### config.mk
export PLATFORM = asap7
export DESIGN_NAME = bin2dec_ascii_stream_flat
export DESIGN_NICKNAME = d
export VERILOG_FILES = /design/src/rtl/ascii_pkg.sv /design/src/rtl/bin2dec_ascii_stream_if.sv /design/src/rtl/bin2dec_ascii_stream_dabble.sv /design/src/rtl/bin2dec_ascii_stream.sv /design/src/flat_wrapper.sv
export SDC_FILE = /design/constraint.sdc
export NUM_CORES = 1
export LEC_CHECK = 0
export ABC_AREA = 1
export BUFFER_PORTS_ARGS = -buffer_cell BUFx4_ASAP7_75t_R
export CORE_MARGIN = 3
export CORE_UTILIZATION = 30
export CORNER = WC
export CTS_CLUSTER_SIZE = 14
export DETAILED_ROUTE_END_ITERATION = 10
export HOLD_SLACK_MARGIN = 8.0
export PLACE_DENSITY = 0.56
export SLEW_MARGIN = 20
export SYNTH_ARGS = -nofsm -noshare
export SYNTH_HDL_FRONTEND = slang
export SYNTH_HIERARCHICAL = 1
export SYNTH_MINIMUM_KEEP_SIZE = 0
export SYNTH_SLANG_ARGS = --single-unit
### constraint.sdc
# times in ps, capacitances in fF
create_clock -name clk -period 750 [get_ports clk]
set_input_delay 150 -clock clk [delete_from_list [all_inputs] [get_ports clk]]
set_output_delay 150 -clock clk [all_outputs]
set_load 10 [all_outputs]
### src/rtl/ascii_pkg.sv
// rtl/ascii_pkg.sv - shared state encoding, ASCII constants and digit sizing for bin2dec_ascii_stream
package ascii_pkg;

    // FSM state encoding. The values are fixed so that they stay compatible with older code.
    typedef logic [1:0] state_t;
    localparam state_t ST_IDLE = 2'd0;
    localparam state_t ST_CONV = 2'd1;
    localparam state_t ST_EMIT = 2'd2;

    localparam logic [7:0] ASCII_ZERO = 8'h30;
    localparam logic [7:0] ASCII_CR   = 8'h0D;
    localparam logic [7:0] ASCII_LF   = 8'h0A;

    // Returns the smallest d with 10^d > 2^data_w - 1, which is the same as 10^d >= 2^data_w.
    function automatic int min_digits(input int data_w);
        logic [127:0] lim;
        logic [127:0] pow;
        int           d;
        lim = 128'd1 << data_w;
        pow = 128'd1;
        d   = 0;
        for (int i = 0; i < 40; i++) begin
            if (pow < lim) begin
                pow = pow * 128'd10;
                d   = d + 1;
            end
        end
        return d;
    endfunction

endpackage

### src/rtl/bin2dec_ascii_stream_if.sv
// rtl/bin2dec_ascii_stream_if.sv - input word / ASCII output stream bundle for bin2dec_ascii_stream
// Signals:
//   in_valid, in_ready, in_data[DATA_W]      binary word handshake
//   out_valid, out_ready, out_data[8], out_last  ASCII byte stream
//   busy                                      converter is in CONV or EMIT
// Modports:
//   slave  - the converter
//   master - the environment, which feeds words and drains bytes
interface bin2dec_ascii_stream_if #(
    parameter int DATA_W = 8
);
    logic              in_valid;
    logic              in_ready;
    logic [DATA_W-1:0] in_data;
    logic              out_valid;
    logic              out_ready;
    logic [7:0]        out_data;
    logic              out_last;
    logic              busy;

    modport slave (
        input  in_valid, in_data, out_ready,
        output in_ready, out_valid, out_data, out_last, busy
    );

    modport master (
        output in_valid, in_data, out_ready,
        input  in_ready, out_valid, out_data, out_last, busy
    );
endinterface

### src/rtl/bin2dec_ascii_stream_dabble.sv
// rtl/bin2dec_ascii_stream_dabble.sv - one combinational double-dabble iteration (add-3 then shift)
// Ports:
//   bcd_in[4*DIGITS]   current BCD accumulator
//   shift_msb          bit shifted in from the binary shift register
//   bcd_out[4*DIGITS]  accumulator after adjust and shift
module bcd_dabble_step #(
    parameter int DIGITS = 3
) (
    input  logic [4*DIGITS-1:0] bcd_in,
    input  logic                shift_msb,
    output logic [4*DIGITS-1:0] bcd_out
);
    logic [4*DIGITS-1:0] adj;

    // A nibble of 5..9 becomes 8..12, so the following doubling carries correctly into the next digit.
    for (genvar g = 0; g < DIGITS; g++) begin : g_adj
        assign adj[g*4 +: 4] = (bcd_in[g*4 +: 4] >= 4'd5) ? (bcd_in[g*4 +: 4] + 4'd3)
                                                            : bcd_in[g*4 +: 4];
    end

    assign bcd_out = {adj[4*DIGITS-2:0], shift_msb};
endmodule

### src/rtl/bin2dec_ascii_stream.sv
// rtl/bin2dec_ascii_stream.sv - binary word to serial decimal ASCII stream, MSD first
// Ports:
//   clk           clock
//   rst           synchronous active-high reset
//   s (slave)     in_valid/in_ready/in_data word input; out_valid/out_ready/out_data/out_last
//                 byte output; busy
// Parameters: DATA_W input width, DIGITS decimal digits, LZ_BLANK suppresses leading zeros.
// Build option: define ASCII_CRLF_EN to follow each number with CR LF; out_last then marks the LF.
module bin2dec_ascii_stream
    import ascii_pkg::*;
#(
    parameter int DATA_W   = 8,
    parameter int DIGITS   = 3,
    parameter int LZ_BLANK = 0
) (
    input  logic                 clk,
    input  logic                 rst,
    bin2dec_ascii_stream_if.slave s
);
    localparam int BCD_W = 4 * DIGITS;
    localparam int IDX_W = (DIGITS > 1) ? $clog2(DIGITS) : 1;
    localparam int CNT_W = (DATA_W > 1) ? $clog2(DATA_W) : 1;
    localparam logic [CNT_W-1:0] CNT_LAST = CNT_W'(DATA_W - 1);
    localparam logic [IDX_W-1:0] IDX_TOP  = IDX_W'(DIGITS - 1);

    if (DIGITS < min_digits(DATA_W)) begin : g_digits_check
        $error("bin2dec_ascii_stream: DIGITS too small to hold 2^DATA_W-1");
    end

    state_t             state_q;
    logic [DATA_W-1:0]  shift_q;
    logic [BCD_W-1:0]   bcd_q;
    logic [BCD_W-1:0]   bcd_next;
    logic [CNT_W-1:0]   cnt_q;
    logic [IDX_W-1:0]   idx_q;
    logic [IDX_W-1:0]   lz_idx;
    logic               ready_q;
    logic [3:0]         cur_digit;
    logic [7:0]         out_byte;
    logic               last_byte;
    logic               emit;

`ifdef ASCII_CRLF_EN
    localparam logic [1:0] PH_DIG = 2'd0;
    localparam logic [1:0] PH_CR  = 2'd1;
    localparam logic [1:0] PH_LF  = 2'd2;
    logic [1:0] phase_q;
`endif

    bcd_dabble_step #(.DIGITS(DIGITS)) u_step (
        .bcd_in    (bcd_q),
        .shift_msb (shift_q[DATA_W-1]),
        .bcd_out   (bcd_next)
    );

    // Highest nonzero digit of the value the last CONV step is about to store; 0 if all zero,
    // so a zero input still prints one '0'.
    always_comb begin
        lz_idx = '0;
        for (int i = 0; i < DIGITS; i++) begin
            if (bcd_next[i*4 +: 4] != 4'd0) lz_idx = IDX_W'(i);
        end
    end

    always_comb begin
        cur_digit = 4'd0;
        for (int i = 0; i < DIGITS; i++) begin
            if (idx_q == IDX_W'(i)) cur_digit = bcd_q[i*4 +: 4];
        end
    end

    always_comb begin
        out_byte  = ASCII_ZERO + {4'h0, cur_digit};
        last_byte = (idx_q == '0);
`ifdef ASCII_CRLF_EN
        last_byte = (phase_q == PH_LF);
        if (phase_q == PH_CR) begin
            out_byte = ASCII_CR;
        end else if (phase_q == PH_LF) begin
            out_byte = ASCII_LF;
        end
`endif
    end

    always_ff @(posedge clk) begin
        if (rst) begin
            state_q <= ST_IDLE;
            shift_q <= '0;
            bcd_q   <= '0;
            cnt_q   <= '0;
            idx_q   <= '0;
            ready_q <= 1'b0;
`ifdef ASCII_CRLF_EN
            phase_q <= PH_DIG;
`endif
        end else begin
            case (state_q)
                ST_IDLE: begin
                    if (s.in_valid && ready_q) begin
                        shift_q <= s.in_data;
                        bcd_q   <= '0;
                        cnt_q   <= '0;
                        ready_q <= 1'b0;
                        state_q <= ST_CONV;
                    end else begin
                        // Also raises in_ready one cycle after reset is released.
                        ready_q <= 1'b1;
                    end
                end
                ST_CONV: begin
                    shift_q <= shift_q << 1;
                    bcd_q   <= bcd_next;
                    cnt_q   <= cnt_q + 1'b1;
                    if (cnt_q == CNT_LAST) begin
                        idx_q   <= (LZ_BLANK != 0) ? lz_idx : IDX_TOP;
                        state_q <= ST_EMIT;
                    end
                end
                ST_EMIT: begin
                    if (s.out_ready) begin
`ifdef ASCII_CRLF_EN
                        case (phase_q)
                            PH_DIG: begin
                                if (idx_q == '0) phase_q <= PH_CR;
                                else             idx_q   <= idx_q - 1'b1;
                            end
                            PH_CR: phase_q <= PH_LF;
                            default: begin
                                phase_q <= PH_DIG;
                                ready_q <= 1'b1;
                                state_q <= ST_IDLE;
                            end
                        endcase
`else
                        if (idx_q == '0) begin
                            ready_q <= 1'b1;
                            state_q <= ST_IDLE;
                        end else begin
                            idx_q <= idx_q - 1'b1;
                        end
`endif
                    end
                end
                default: state_q <= ST_IDLE;
            endcase
        end
    end

    assign emit        = (state_q == ST_EMIT);
    assign s.in_ready  = ready_q;
    assign s.out_valid = emit;
    assign s.out_data  = emit ? out_byte : 8'h00;
    assign s.out_last  = emit && last_byte;
    assign s.busy      = (state_q != ST_IDLE);
endmodule

### src/flat_wrapper.sv
// flat-port wrapper written by rule: the top's interface ports become plain ports
module bin2dec_ascii_stream_flat import ascii_pkg::*;
#(
    parameter int DATA_W   = 8,
    parameter int DIGITS   = 3,
    parameter int LZ_BLANK = 0
)
  (clk, rst, s_in_valid, s_in_data, s_out_ready, s_in_ready, s_out_valid, s_out_data, s_out_last, s_busy);
  bin2dec_ascii_stream_if #(.DATA_W(DATA_W)) s_i ();
  input  logic clk;
  input  logic rst;
  input wire logic [$bits(s_i.in_valid)-1:0] s_in_valid;
  input wire logic [$bits(s_i.in_data)-1:0] s_in_data;
  input wire logic [$bits(s_i.out_ready)-1:0] s_out_ready;
  output wire logic [$bits(s_i.in_ready)-1:0] s_in_ready;
  output wire logic [$bits(s_i.out_valid)-1:0] s_out_valid;
  output wire logic [$bits(s_i.out_data)-1:0] s_out_data;
  output wire logic [$bits(s_i.out_last)-1:0] s_out_last;
  output wire logic [$bits(s_i.busy)-1:0] s_busy;
  assign s_i.in_valid = s_in_valid;
  assign s_i.in_data = s_in_data;
  assign s_i.out_ready = s_out_ready;
  assign s_in_ready = s_i.in_ready;
  assign s_out_valid = s_i.out_valid;
  assign s_out_data = s_i.out_data;
  assign s_out_last = s_i.out_last;
  assign s_busy = s_i.busy;
  bin2dec_ascii_stream #(.DATA_W(DATA_W), .DIGITS(DIGITS), .LZ_BLANK(LZ_BLANK)) u_core (.clk(clk), .rst(rst), .s(s_i));
endmodule
# Yosys cells after proc, flatten, opt, wreduce, memory -nomap -nowiden
# Index checks and enable logic that the tools add are counted.
# totals
romBits	0
register_bits	28
latchBits	0
mem_bits_rw	0
wordCells	62
memories	0
in_bits	12
out_inout_bits	12
# classes
multipliers	0
addsub	6
mux	25
magnitude_cmp	3
eq_ne	10
div_mod_pow	0
n_shift	0
bitwise	0
n_reduce_logical	12
# op_table
cell	n
case mux 12 bit (2 select lines)	1
two-way mux 4 bit	5
two-way mux 8 bit	2
case mux 8 bit (2 select lines)	1
greater-or-equal comparator 4 x 3 -> 1 bit, second input constant	3
two-way mux 12 bit	1
two-way mux 2 bit	6
adder 4 x 2 -> 4 bit, second input constant	2
AND reduction 4 bit	2
nonzero test 2 bit	4
adder 6 x 4 -> 7 bit, first input constant	1
two-way mux 3 bit	2
inequality test 2 x 1 -> 1 bit, second input constant	3
case mux 2 bit (3 select lines)	1
case mux 3 bit (2 select lines)	1
== test 2 x 1 -> 1 bit, second input constant	2
== test 2 bit, second input constant	2
zero test 2 bit	2
inequality test 2 bit, second input constant	2
case mux 2 bit (2 select lines)	1
adder 3 x 1 -> 3 bit, second input constant	1
adder 3 x 2 -> 3 bit, second input constant	1
== test 3 bit, second input constant	1
two-way mux 1 bit	3
5 further kinds	6

# Logic depth before layout (Yosys ltp)
# Gate-level depths: netlist of run 1.
# logic_depth
ltp_word	6
mapped_depth	8
depth_no_buf	6

# Hierarchy
# The synthesis of run 1 kept the hierarchy.
# modules_own_cells
mod	cells_each	area_per_inst_um2	n_inst
bin2dec_ascii_stream	188	23.897	1
bcd_dabble_step	47	4.986	1

# Worst setup path before layout of run 1
# OpenSTA, ideal clock, no wires.
# synth_timing
path_type	reg2out
startpoint	register u_core.state_q[0]
endpoint	output port s_out_data[0]
path_slack_ps	269.3
arrival_time_ps	330.7
required_time_ps	600.0
path_stages_with_launch	5
path_buffers	1
path_cell_list	DFFHQNx1 BUFx3 INVx2 NOR2x1 OA21x2
# synth_between
elab_chain_cells	2
# synth_rtl
element	line_no	rtl
start: declaration	bin2dec_ascii_stream.sv:30	state_t state_q;
start signal: assignment	bin2dec_ascii_stream.sv:87	state_q <= ST_IDLE;
start signal: assignment	bin2dec_ascii_stream.sv:104	state_q <= ST_CONV;
start signal: assignment	bin2dec_ascii_stream.sv:116	state_q <= ST_EMIT;
== test 2 bit	bin2dec_ascii_stream.sv:149	assign emit = (state_q == ST_EMIT);
via s_out_valid	flat_wrapper.sv:16	output wire logic [$bits(s_i.out_valid)-1:0] s_out_valid;
two-way mux 8 bit	bin2dec_ascii_stream.sv:152	assign s.out_data = emit ? out_byte : 8'h00;
end: declaration	flat_wrapper.sv:17	output wire logic [$bits(s_i.out_data)-1:0] s_out_data;
# The timed path passes the listed nets, and every way through them passes these cells.

# Final worst setup path of run 1
# layout_timing
startpoint	register u_core.state_q[1]
endpoint	output port s_out_data[3]
# layout_between
elab_chain_cells	2
# layout_rtl
element	line_no
== test 2 bit	bin2dec_ascii_stream.sv:149
two-way mux 8 bit	bin2dec_ascii_stream.sv:152
# No other way between the ends.

==> results.sh, run 1 <==
export IMPL_synth_most_common_cell="NOR2x1"
export IMPL_total_power_mw=0.0776
export IMPL_grt_first_pass_wirelength_um=833
export IMPL_worst_ir_drop_vdd_mv=0.751
export IMPL_cts_hold_fix_buffers=0
export IMPL_worst_slack_ps=137
export IMPL_cts_max_path_buffers=2
export IMPL_drc_errors=0
export IMPL_area_growth_syn_to_layout_pct=9.14
export IMPL_timing_critical_path_max_delay_family="flip-flops"
export IMPL_setup_worst_path_end_class="primary output"
export IMPL_synth_area_top_cells="DFFHQNx1, NOR2x1, AOI21x1"
export IMPL_timing_critical_path_arrival_ps=463
export IMPL_outcome="finished clean"
export IMPL_globalplace_congestion=0.510
export IMPL_max_slew_violation_total_from_the_final_report=0
export IMPL_cts_sinks=28
export IMPL_worstPathCellList="NOR2x1 -> OA21x2 -> BUFx4"
export IMPL_core_um2=92.4
export IMPL_die_height_um=15.8
export IMPL_fill_cell_total_of_the_finished_layout=468
export IMPL_post_cts_setup_buffer_count=0
export IMPL_cpMaxStageDelayCell="DFFHQNx1"
export IMPL_holdCritPathClass="reg -> reg"
export IMPL_fp_dieArea_um2=250
export IMPL_cts_inserted_buffers=3
export IMPL_tritoncts="built"
export IMPL_detail_route_vias_per_cell=5.83
export IMPL_clock_tree_htree_level_count=1
export IMPL_yosys_most_used_dff="DFFHQNx1"
export IMPL_syn_inst=235
export IMPL_post_synthesis_instance_area_um2=28.9
export IMPL_wl_m2_um=232
export IMPL_finish_net_count=257
export IMPL_maxClockFrequency_mhz=1630
export IMPL_drtAntennaViolNets=0
export IMPL_worst_endpoint_required_ps=600
export IMPL_share_of_final_layout_standard_cells_stronger_than_drive_strength_1_pct=24.6
export IMPL_floorplan_initialDensity_pct=31.3
export IMPL_io_pin_count=24
export IMPL_fp_dieW_um=15.8
export IMPL_worst_path_largest_cell_delay_ps=173
export IMPL_dr_wl_m4_um=18
export IMPL_max_slew_worst_pin_slew_ps=235
export IMPL_detail_route_wirelength_um=515
export IMPL_clock_latency_ps=80
export IMPL_routedWlPerCell_um=1.64
export IMPL_clk_root_buffer_cell="BUFx2"
export IMPL_pin_count_of_the_biggest_net_entering_global_routing=29
export IMPL_io_buffers=21
export IMPL_finalClockSkew_ps=10.4
export IMPL_period_minus_slack_ps=613
export IMPL_grtUsageTotal_pct=2.52
export IMPL_grt_pass1_vias=1753
export IMPL_m3_wire_length_um=231
export IMPL_globalRoute_totalOverflow=0
export IMPL_finalSetupViolations=0
export IMPL_post_cts_resize_count=0
export IMPL_cp_start_kind="register"
export IMPL_fraction_of_registers_with_async_set_or_reset_after_synthesis_pct=0
export IMPL_seq_area_frac_synth_pct=28.3
export IMPL_place_hpwl_um=393
export IMPL_postPlaceCellArea_um2=31.2
export IMPL_power_per_cell_area_nw_per_um2=2460
export IMPL_max_cap_violations=0
export IMPL_grtUsagem4_pct=0.379
export IMPL_synth_warning_count=34
export IMPL_critical_path_class="reg -> out"
export IMPL_synth_cell_types=29
export IMPL_path_clk_slew_ps=80
export IMPL_drt_pre_antenna_iters=4
export IMPL_routed_via_count=1832
export IMPL_final_hold_viol_count=0
export IMPL_final_period_utilization_pct=81.7
export IMPL_grt_busiest_layer="M2"
export IMPL_critical_path_max_fanout=9
export IMPL_netlist_area_leader_share_pct=28.3
export IMPL_synthTopCellsByCount="NOR2x1, INVx1, DFFHQNx1, AOI21x1, OA21x2"
export IMPL_critical_path_buf_inv_count=1
export IMPL_rsz0062_at_grt="false"
export IMPL_synth_area_leader_cell="DFFHQNx1"
export IMPL_total_leakage_power_nw=396
export IMPL_fin_setup_tns_ps=0
export IMPL_grt_util_m2_pct=5.93
export IMPL_synth_register_bits=28
export IMPL_detail_route_iter0_violations=39
export IMPL_postLayoutCellArea_um2=31.5
export IMPL_maxSlewHeadroom_pct=26.6
export IMPL_num_rows=35
export IMPL_syn_area_per_cell_um2=0.123
export IMPL_grt_use_m3_pct=4.52
export IMPL_dpl_worst_slack_ps=237
export IMPL_antenna_cells=0
layer usage:
metal  part of all wire (%)  vias up
M7                        0        -
M6                        0        0
M5                      6.2        0
M4                      3.5       17
M3                       45       44
M2                       45      997
M1                        -      774
kinds of logic after synthesis:
logic type / Yosys count / synth area share (%)
AND/OR/NAND/NOR: 75 / 25.3
XOR/XNOR: 2 / 1.21
flip-flops: 28 / 28.3
AO/OA/AOI/OAI: 78 / 32.7
other: 1 / 0.151
buffers and inverters: 51 / 12.4
power breakdown:
group / leakage (nW) / internal [mW] / switching [mW]
combinational: 319 / 0.00791 / 0.0143
sequential: 73.3 / 0.0380 / 0.00234
clock: 3.89 / 0.00377 / 0.0109
sequential cells by signal (all words and copies together), names as in the netlist:
| name | cells |
|---|---|
| u_core/bcd_q | 12 |
| u_core/shift_q | 8 |
| u_core/cnt_q | 3 |
| u_core/idx_q | 2 |
| u_core/state_q | 2 |
| u_core/s.in_ready | 1 |
through the flow:
stage | cells | utilization [%] | hold slack [ps]
5_1_grt | 314 | 34.1 | 93.1
2_1_floorplan | 236 | - | 87.8
4_1_cts | 314 | 34.1 | 90.2
3_3_place_gp | 310 | 33.8 | 91.3
6_report | 314 | 34.1 | 88.9
3_5_place_dp | 310 | 33.8 | 92.2
final timing paths:
check                    start                 to  slack, ps  cells after the start
min reg2reg  u_core/s.in_ready  u_core/s.in_ready         89                      1
max          u_core/state_q[1]      s_out_data[3]        137                      3
max reg2reg  u_core/state_q[1]    u_core/idx_q[1]        267                      6
min          u_core/s.in_ready  u_core/s.in_ready         89                      1
layout make-up:
| type | count | area, µm² | area share [%] |
|---|---|---|---|
| tie | 2 | 0.0875 | 0.278 |
| inverter | 34 | 1.69 | 5.37 |
| tap | 70 | 2.04 | 6.48 |
| timing repair buffer | 21 | 2.14 | 6.80 |
| sequential | 28 | 8.16 | 25.9 |
| clock inverter | 1 | 0.0729 | 0.231 |
| multi-input combinational | 155 | 17.1 | 54.3 |
| clock buffer | 3 | 0.219 | 0.694 |
layout by cell type, fill, tap and decap left out, types with 2 or more instances in the layout:
master | synthesis | layout
NAND2x1 | 11 | 11
NAND2x2 | 4 | 4
AO21x1 | 12 | 12
NAND3x1 | 3 | 3
OAI21x1 | 11 | 11
TIELOx1 | 1 | 2
BUFx2 | 9 | 3
DFFHQNx1 | 28 | 28
INVx2 | 2 | 2
OR3x1 | 2 | 2
AND2x2 | 9 | 9
OAI22x1 | 4 | 4
AOI22x1 | 12 | 12
BUFx4 | 0 | 21
NOR2x1 | 40 | 40
OA21x2 | 13 | 13
XOR2x1 | 2 | 2
AOI21x1 | 18 | 18
NOR2x2 | 3 | 3
INVx1 | 30 | 30
AOI211x1 | 7 | 7
No activity file was read; power rests on OpenSTA's default activity.
==> run 2: changes to the inputs <==
--- a/config.mk
+++ b/config.mk
@@ -13,7 +13,7 @@
 export CTS_CLUSTER_SIZE = 14
 export DETAILED_ROUTE_END_ITERATION = 10
 export HOLD_SLACK_MARGIN = 8.0
-export PLACE_DENSITY = 0.56
+export PLACE_DENSITY = 0.58
 export SLEW_MARGIN = 20
 export SYNTH_ARGS = -nofsm -noshare
 export SYNTH_HDL_FRONTEND = slang
==> constraint.sdc (replaced) <==
# times in ps, capacitances in fF
create_clock -name clk -period 510 [get_ports clk]
set_input_delay 102 -clock clk [delete_from_list [all_inputs] [get_ports clk]]
set_output_delay 102 -clock clk [all_outputs]
set_load 10 [all_outputs]
==> results.sh, run 2 (same netlist as run 1, synthesis figures left out) <==
export IMPL_layoutNonFillerInstCount=326
export IMPL_share_of_final_layout_standard_cells_stronger_than_drive_strength_1_pct=30.1
export IMPL_io_pin_count=24
export IMPL_finish_net_count=270
export IMPL_outcome="finished clean"
export IMPL_num_rows=35
export IMPL_holdWs_ps=65.3
export IMPL_hold_depth=3
export IMPL_largest_reg_flops=12
export IMPL_drt_pre_antenna_iters=4
export IMPL_worstPathCellList="BUFx2 -> NAND2x2 -> OAI22x1 -> OA21x2 -> BUFx4"
export IMPL_r2r_cells=8
export IMPL_final_core_utilization_pct=35.5
export IMPL_timing_critical_path_arrival_ps=384
export IMPL_m3_wire_length_um=238
export IMPL_path_clk_slew_ps=71
export IMPL_place_hpwl_um=408
export IMPL_placed_cells_incl_taps=313
export IMPL_rsz0062_at_grt="false"
export IMPL_cpMaxStageDelayCell="DFFHQNx1"
export IMPL_floorplan_initialDensity_pct=31.3
export IMPL_total_power_mw=0.114
export IMPL_max_cap_violations=0
export IMPL_cp_start_kind="register"
export IMPL_register_bank_with_the_most_flops="u_core/bcd_q"
export IMPL_finalClockSkew_ps=8.58
export IMPL_total_leakage_power_nw=423
export IMPL_clock_tree_htree_level_count=1
export IMPL_most_common_layout_cells="NOR2x1, INVx1, DFFHQNx1"
export IMPL_final_period_utilization_pct=95.3
export IMPL_grt_pass1_vias=1740
export IMPL_fp_dieArea_um2=250
export IMPL_io_buffers=21
export IMPL_detail_route_iter0_violations=27
export IMPL_fin_setup_tns_ps=0
export IMPL_antenna_cells=0
export IMPL_pin_count_of_the_biggest_net_entering_global_routing=26
export IMPL_mostFrequentLayoutCell="NOR2x1"
export IMPL_finalSetupViolations=0
export IMPL_clock_latency_ps=77
export IMPL_detail_route_wirelength_um=525
export IMPL_fp_dieW_um=15.8
export IMPL_drtAntennaViolNets=0
export IMPL_routed_via_count=1874
export IMPL_critical_path_max_fanout=7
export IMPL_biggestRegsByFlops="u_core/bcd_q: 12 flops, u_core/shift_q: 8 flops, u_core/cnt_q: 3 flops"
export IMPL_area_growth_syn_to_layout_pct=13.5
export IMPL_clk_root_buffer_cell="BUFx2"
export IMPL_cts_sinks=28
export IMPL_globalRoute_totalOverflow=0
export IMPL_core_um2=92.4
export IMPL_maxSlewHeadroom_pct=63.4
export IMPL_worst_endpoint_required_ps=408
export IMPL_period_minus_slack_ps=486
export IMPL_power_per_cell_area_nw_per_um2=3480
export IMPL_max_slew_worst_pin_slew_ps=117
export IMPL_final_hold_viol_count=0
export IMPL_worst_ir_drop_vdd_mv=0.921
export IMPL_grtUsageTotal_pct=2.58
export IMPL_cts_inserted_buffers=3
export IMPL_maxClockFrequency_mhz=2060
export IMPL_dr_wl_m4_um=26
export IMPL_worst_path_largest_cell_delay_ps=102
export IMPL_drc_errors=0
export IMPL_routedWlPerCell_um=1.61
export IMPL_setup_worst_path_end_class="primary output"
export IMPL_holdCritPathClass="in -> reg"
export IMPL_globalplace_congestion=0.518
export IMPL_cts_max_path_buffers=2
export IMPL_detail_route_vias_per_cell=5.75
export IMPL_critical_path_class="reg -> out"
export IMPL_tritoncts="built"
export IMPL_die_height_um=15.8
export IMPL_max_slew_violation_total_from_the_final_report=0
export IMPL_grt_first_pass_wirelength_um=851
export IMPL_wl_m2_um=236
export IMPL_fill_cell_total_of_the_finished_layout=488
==> run 2: cell types whose count changed in the layout (fill, tap and decap cells not counted), sizes merged <==
cell,previous run,this run
INV,35,34
BUF,24,37
==> run 2: metal layers <==
| metal | part of all wire (%) | track usage, % | vias to the layer above |
|---|---|---|---|
| M5 | 4.4 | 1.09 | 0 |
| M6 | 0 | 0 | 0 |
| M7 | 0 | 0 | - |
| M3 | 45 | 4.60 | 47 |
| M1 | - | - | 799 |
| M4 | 5.0 | 0.820 | 15 |
| M2 | 45 | 6.08 | 1013 |
==> run 2: cell type report <==
cell class                      count  area, µm²  share of cell area (%)
Tie cell                            2     0.0875                   0.267
Tap cell                           70       2.04                    6.23
Inverter                           34       1.69                    5.16
Multi-Input combinational cell    155       17.3                    52.7
Sequential cell                    28       8.19                    25.0
Timing Repair Buffer               34       3.27                    9.96
Clock buffer                        3      0.219                   0.667
==> run 2: repair_timing <==
action                     4_1_cts  5_1_grt
hold buffers                     0        0
setup endpoints to repair        8        4
setup buffers                    3        7
resized for setup                3        2
==> run 2: critical path, delay by kind of cell (launching register included) <==
kind	cells	cell delay [ps]
flip-flops	1	102
buffers and inverters	2	98
AO/OA/AOI/OAI	2	67
AND/OR/NAND/NOR	1	37
==> run 2: where the power goes <==
group          total [mW]  leakage (nW)  internal (mW)  switching (mW)
sequential         0.0588          74.3         0.0559         0.00278
combinational      0.0359           346         0.0134          0.0222
clock              0.0193          2.83        0.00480          0.0145
total               0.114           423         0.0741          0.0395
==> run 2: stage by stage <==
step / cell area (µm²) / setup slack (ps)
2_1_floorplan: 28.9 / 77.3
3_3_place_gp: 31.5 / 69.7
3_5_place_dp: 31.5 / 64.0
4_1_cts: 32.1 / 2.19
5_1_grt: 32.8 / 4.34
6_report: 32.8 / 23.8
==> run 2: final timing paths <==
check                                       start                end  slack [ps]
worst max-delay path              u_core/idx_q[1]      s_out_data[0]          24
worst min-delay path                 s_in_data[7]  u_core/shift_q[7]          65
worst max register to register  u_core/state_q[1]    u_core/bcd_q[7]          64
worst min register to register  u_core/s.in_ready  u_core/s.in_ready          90
==> run 3: changes to the inputs <==
--- a/config.mk
+++ b/config.mk
@@ -6,7 +6,7 @@
 export NUM_CORES = 1
 export LEC_CHECK = 0
 export ABC_AREA = 1
-export BUFFER_PORTS_ARGS = -buffer_cell BUFx4_ASAP7_75t_R
+export BUFFER_PORTS_ARGS = -buffer_cell BUFx2_ASAP7_75t_R
 export CORE_MARGIN = 3
 export CORE_UTILIZATION = 30
 export CORNER = WC
==> constraint.sdc (replaced) <==
# times in ps, capacitances in fF
create_clock -name clk -period 510 [get_ports clk]
set_input_delay 102 -clock clk [delete_from_list [all_inputs] [get_ports clk]]
set_output_delay 102 -clock clk [all_outputs]
set_load 5 [all_outputs]
==> results.sh, run 3 (same netlist as run 1, synthesis figures left out) <==
export IMPL_outcome="finished clean"
export IMPL_grtUsagem4_pct=0.915
export IMPL_seqPwrFrac_pct=52.5
export IMPL_max_slew_worst_pin_slew_ps=167
export IMPL_path_clk_slew_ps=78
export IMPL_num_rows=35
export IMPL_max_cap_violations=0
export IMPL_worst_path_largest_cell_delay_ps=110
export IMPL_clock_power_share_pct=19.5
export IMPL_total_leakage_power_nw=385
export IMPL_cp_start_kind="register"
export IMPL_grt_busiest_layer="M2"
export IMPL_largest_reg_flops=12
export IMPL_worst_slack_ps=16.6
export IMPL_maxSlewHeadroom_pct=47.8
export IMPL_grt_use_m3_pct=4.68
export IMPL_cts_sinks=28
export IMPL_max_slew_violation_total_from_the_final_report=0
export IMPL_tritoncts="built"
export IMPL_holdCritPathClass="in -> reg"
export IMPL_grtUsageTotal_pct=2.60
export IMPL_die_height_um=15.8
export IMPL_holdWs_ps=46.9
export IMPL_power_switching_mw=0.0389
export IMPL_placed_cells_incl_taps=314
export IMPL_floorplan_initialDensity_pct=31.3
export IMPL_io_buffers=21
export IMPL_final_hold_viol_count=0
export IMPL_routedWlPerCell_um=1.63
export IMPL_rsz0062_at_grt="true"
export IMPL_detail_route_wirelength_um=528
export IMPL_clock_tree_htree_level_count=1
export IMPL_setup_worst_path_end_class="primary output"
export IMPL_clock_latency_ps=79
export IMPL_share_of_final_layout_standard_cells_stronger_than_drive_strength_1_pct=28.1
export IMPL_fp_dieArea_um2=250
export IMPL_globalRoute_totalOverflow=0
export IMPL_cts_inserted_buffers=3
export IMPL_pin_count_of_the_biggest_net_entering_global_routing=25
export IMPL_timing_reg2reg_setup_slack_ps=70
export IMPL_finalSetupViolations=0
export IMPL_final_period_utilization_pct=96.7
export IMPL_detail_route_vias_per_cell=5.70
export IMPL_biggestRegsByFlops="u_core/bcd_q: 12 flops, u_core/shift_q: 8 flops, u_core/cnt_q: 3 flops"
export IMPL_finish_net_count=266
export IMPL_routed_via_count=1842
export IMPL_dpl_worst_slack_ps=87.5
export IMPL_worstPathCellList="NAND2x1 -> OAI22x1 -> OA21x2 -> BUFx2"
export IMPL_power_share_switching_pct=34.7
export IMPL_grt_pass1_vias=1708
export IMPL_layoutNonFillerInstCount=323
export IMPL_antenna_cells=0
export IMPL_cpMaxStageDelayCell="DFFHQNx1"
export IMPL_critical_path_max_fanout=7
export IMPL_fp_dieW_um=15.8
export IMPL_finalClockSkew_ps=7.75
export IMPL_place_hpwl_um=417
export IMPL_detail_route_iter0_violations=19
export IMPL_register_bank_with_the_most_flops="u_core/bcd_q"
export IMPL_power_per_cell_area_nw_per_um2=3540
export IMPL_timing_critical_path_arrival_ps=391
export IMPL_drtAntennaViolNets=0
export IMPL_worst_ir_drop_vdd_mv=1.13
export IMPL_fin_setup_tns_ps=0
export IMPL_globalplace_congestion=0.522
export IMPL_grt_first_pass_wirelength_um=851
export IMPL_core_um2=92.4
export IMPL_maxClockFrequency_mhz=2030
export IMPL_drc_errors=0
export IMPL_io_pin_count=24
export IMPL_power_frac_comb_pct=28.0
export IMPL_critical_path_class="reg -> out"
export IMPL_mostFrequentLayoutCell="NOR2x1"
export IMPL_fill_cell_total_of_the_finished_layout=464
export IMPL_worst_endpoint_required_ps=408
export IMPL_most_common_layout_cells="NOR2x1, BUFx2, INVx1"
export IMPL_total_power_mw=0.112
export IMPL_clk_root_buffer_cell="BUFx2"
export IMPL_drt_pre_antenna_iters=2
export IMPL_power_internal_mw=0.0729
export IMPL_cts_max_path_buffers=2
export IMPL_period_minus_slack_ps=493
export IMPL_area_growth_syn_to_layout_pct=9.64
export IMPL_grt_util_m2_pct=5.99
==> run 3: stage by stage <==
stage	util, %	cell area, µm²
finish	34.3	31.7
floorplan	-	28.9
global route	34.3	31.7
detailed placement	33.5	30.9
CTS	33.8	31.2
global placement	33.5	30.9
==> run 3: worst paths after layout <==
path | depth (start not counted) | from | to
setup / recovery | 4 | u_core/idx_q[0] | s_out_data[0]
setup reg to reg | 7 | u_core/state_q[0] | u_core/bcd_q[10]
hold / removal | 3 | s_in_data[7] | u_core/shift_q[7]
hold reg to reg | 1 | u_core/s.in_ready | u_core/s.in_ready
==> run 3: final cells by class <==
cell class | count | area, µm² | share of cell area (%)
inverters | 34 | 1.69 | 5.34
flip-flops and latches | 28 | 8.18 | 25.8
clock buffers | 3 | 0.219 | 0.691
clock inverters | 1 | 0.0729 | 0.230
multi-input cells | 155 | 17.2 | 54.2
well taps | 70 | 2.04 | 6.45
tie cells | 2 | 0.0875 | 0.276
repair buffers | 30 | 2.22 | 7.00
==> run 3: power groups by stage <==
stage,sequential [mW],combinational [mW],clock [mW]
final,0.0589,0.0314,0.0219
after CTS,0.0591,0.0308,0.0225
after global routing,0.0593,0.0335,0.0239
after detailed placement,0.0611,0.0307,0
after global placement,0.0611,0.0307,0
after floorplan,0.0605,0.0299,0
==> run 3: timing repair <==
action,4_1_cts,5_1_grt
hold buffers,0,0
endpoints found under the hold margin,0,0
setup endpoints to repair,5,5
gates resized for setup,2,1
setup buffers,0,5
==> run 3: critical path, delay by kind of cell (launching register included) <==
| family | cells | cell delay [ps] |
|---|---|---|
| DFF | 1 | 110 |
| and+or+nand+nor | 1 | 78 |
| buffers and inverters | 1 | 42 |
| AOI/OAI and AO/OA | 2 | 80 |
==> run 3: layer usage <==
metal,routed length (µm),up-vias
M2,223,985
M3,241,54
M5,28,0
M7,0,-
M4,35,12
M1,-,791
M6,0,0
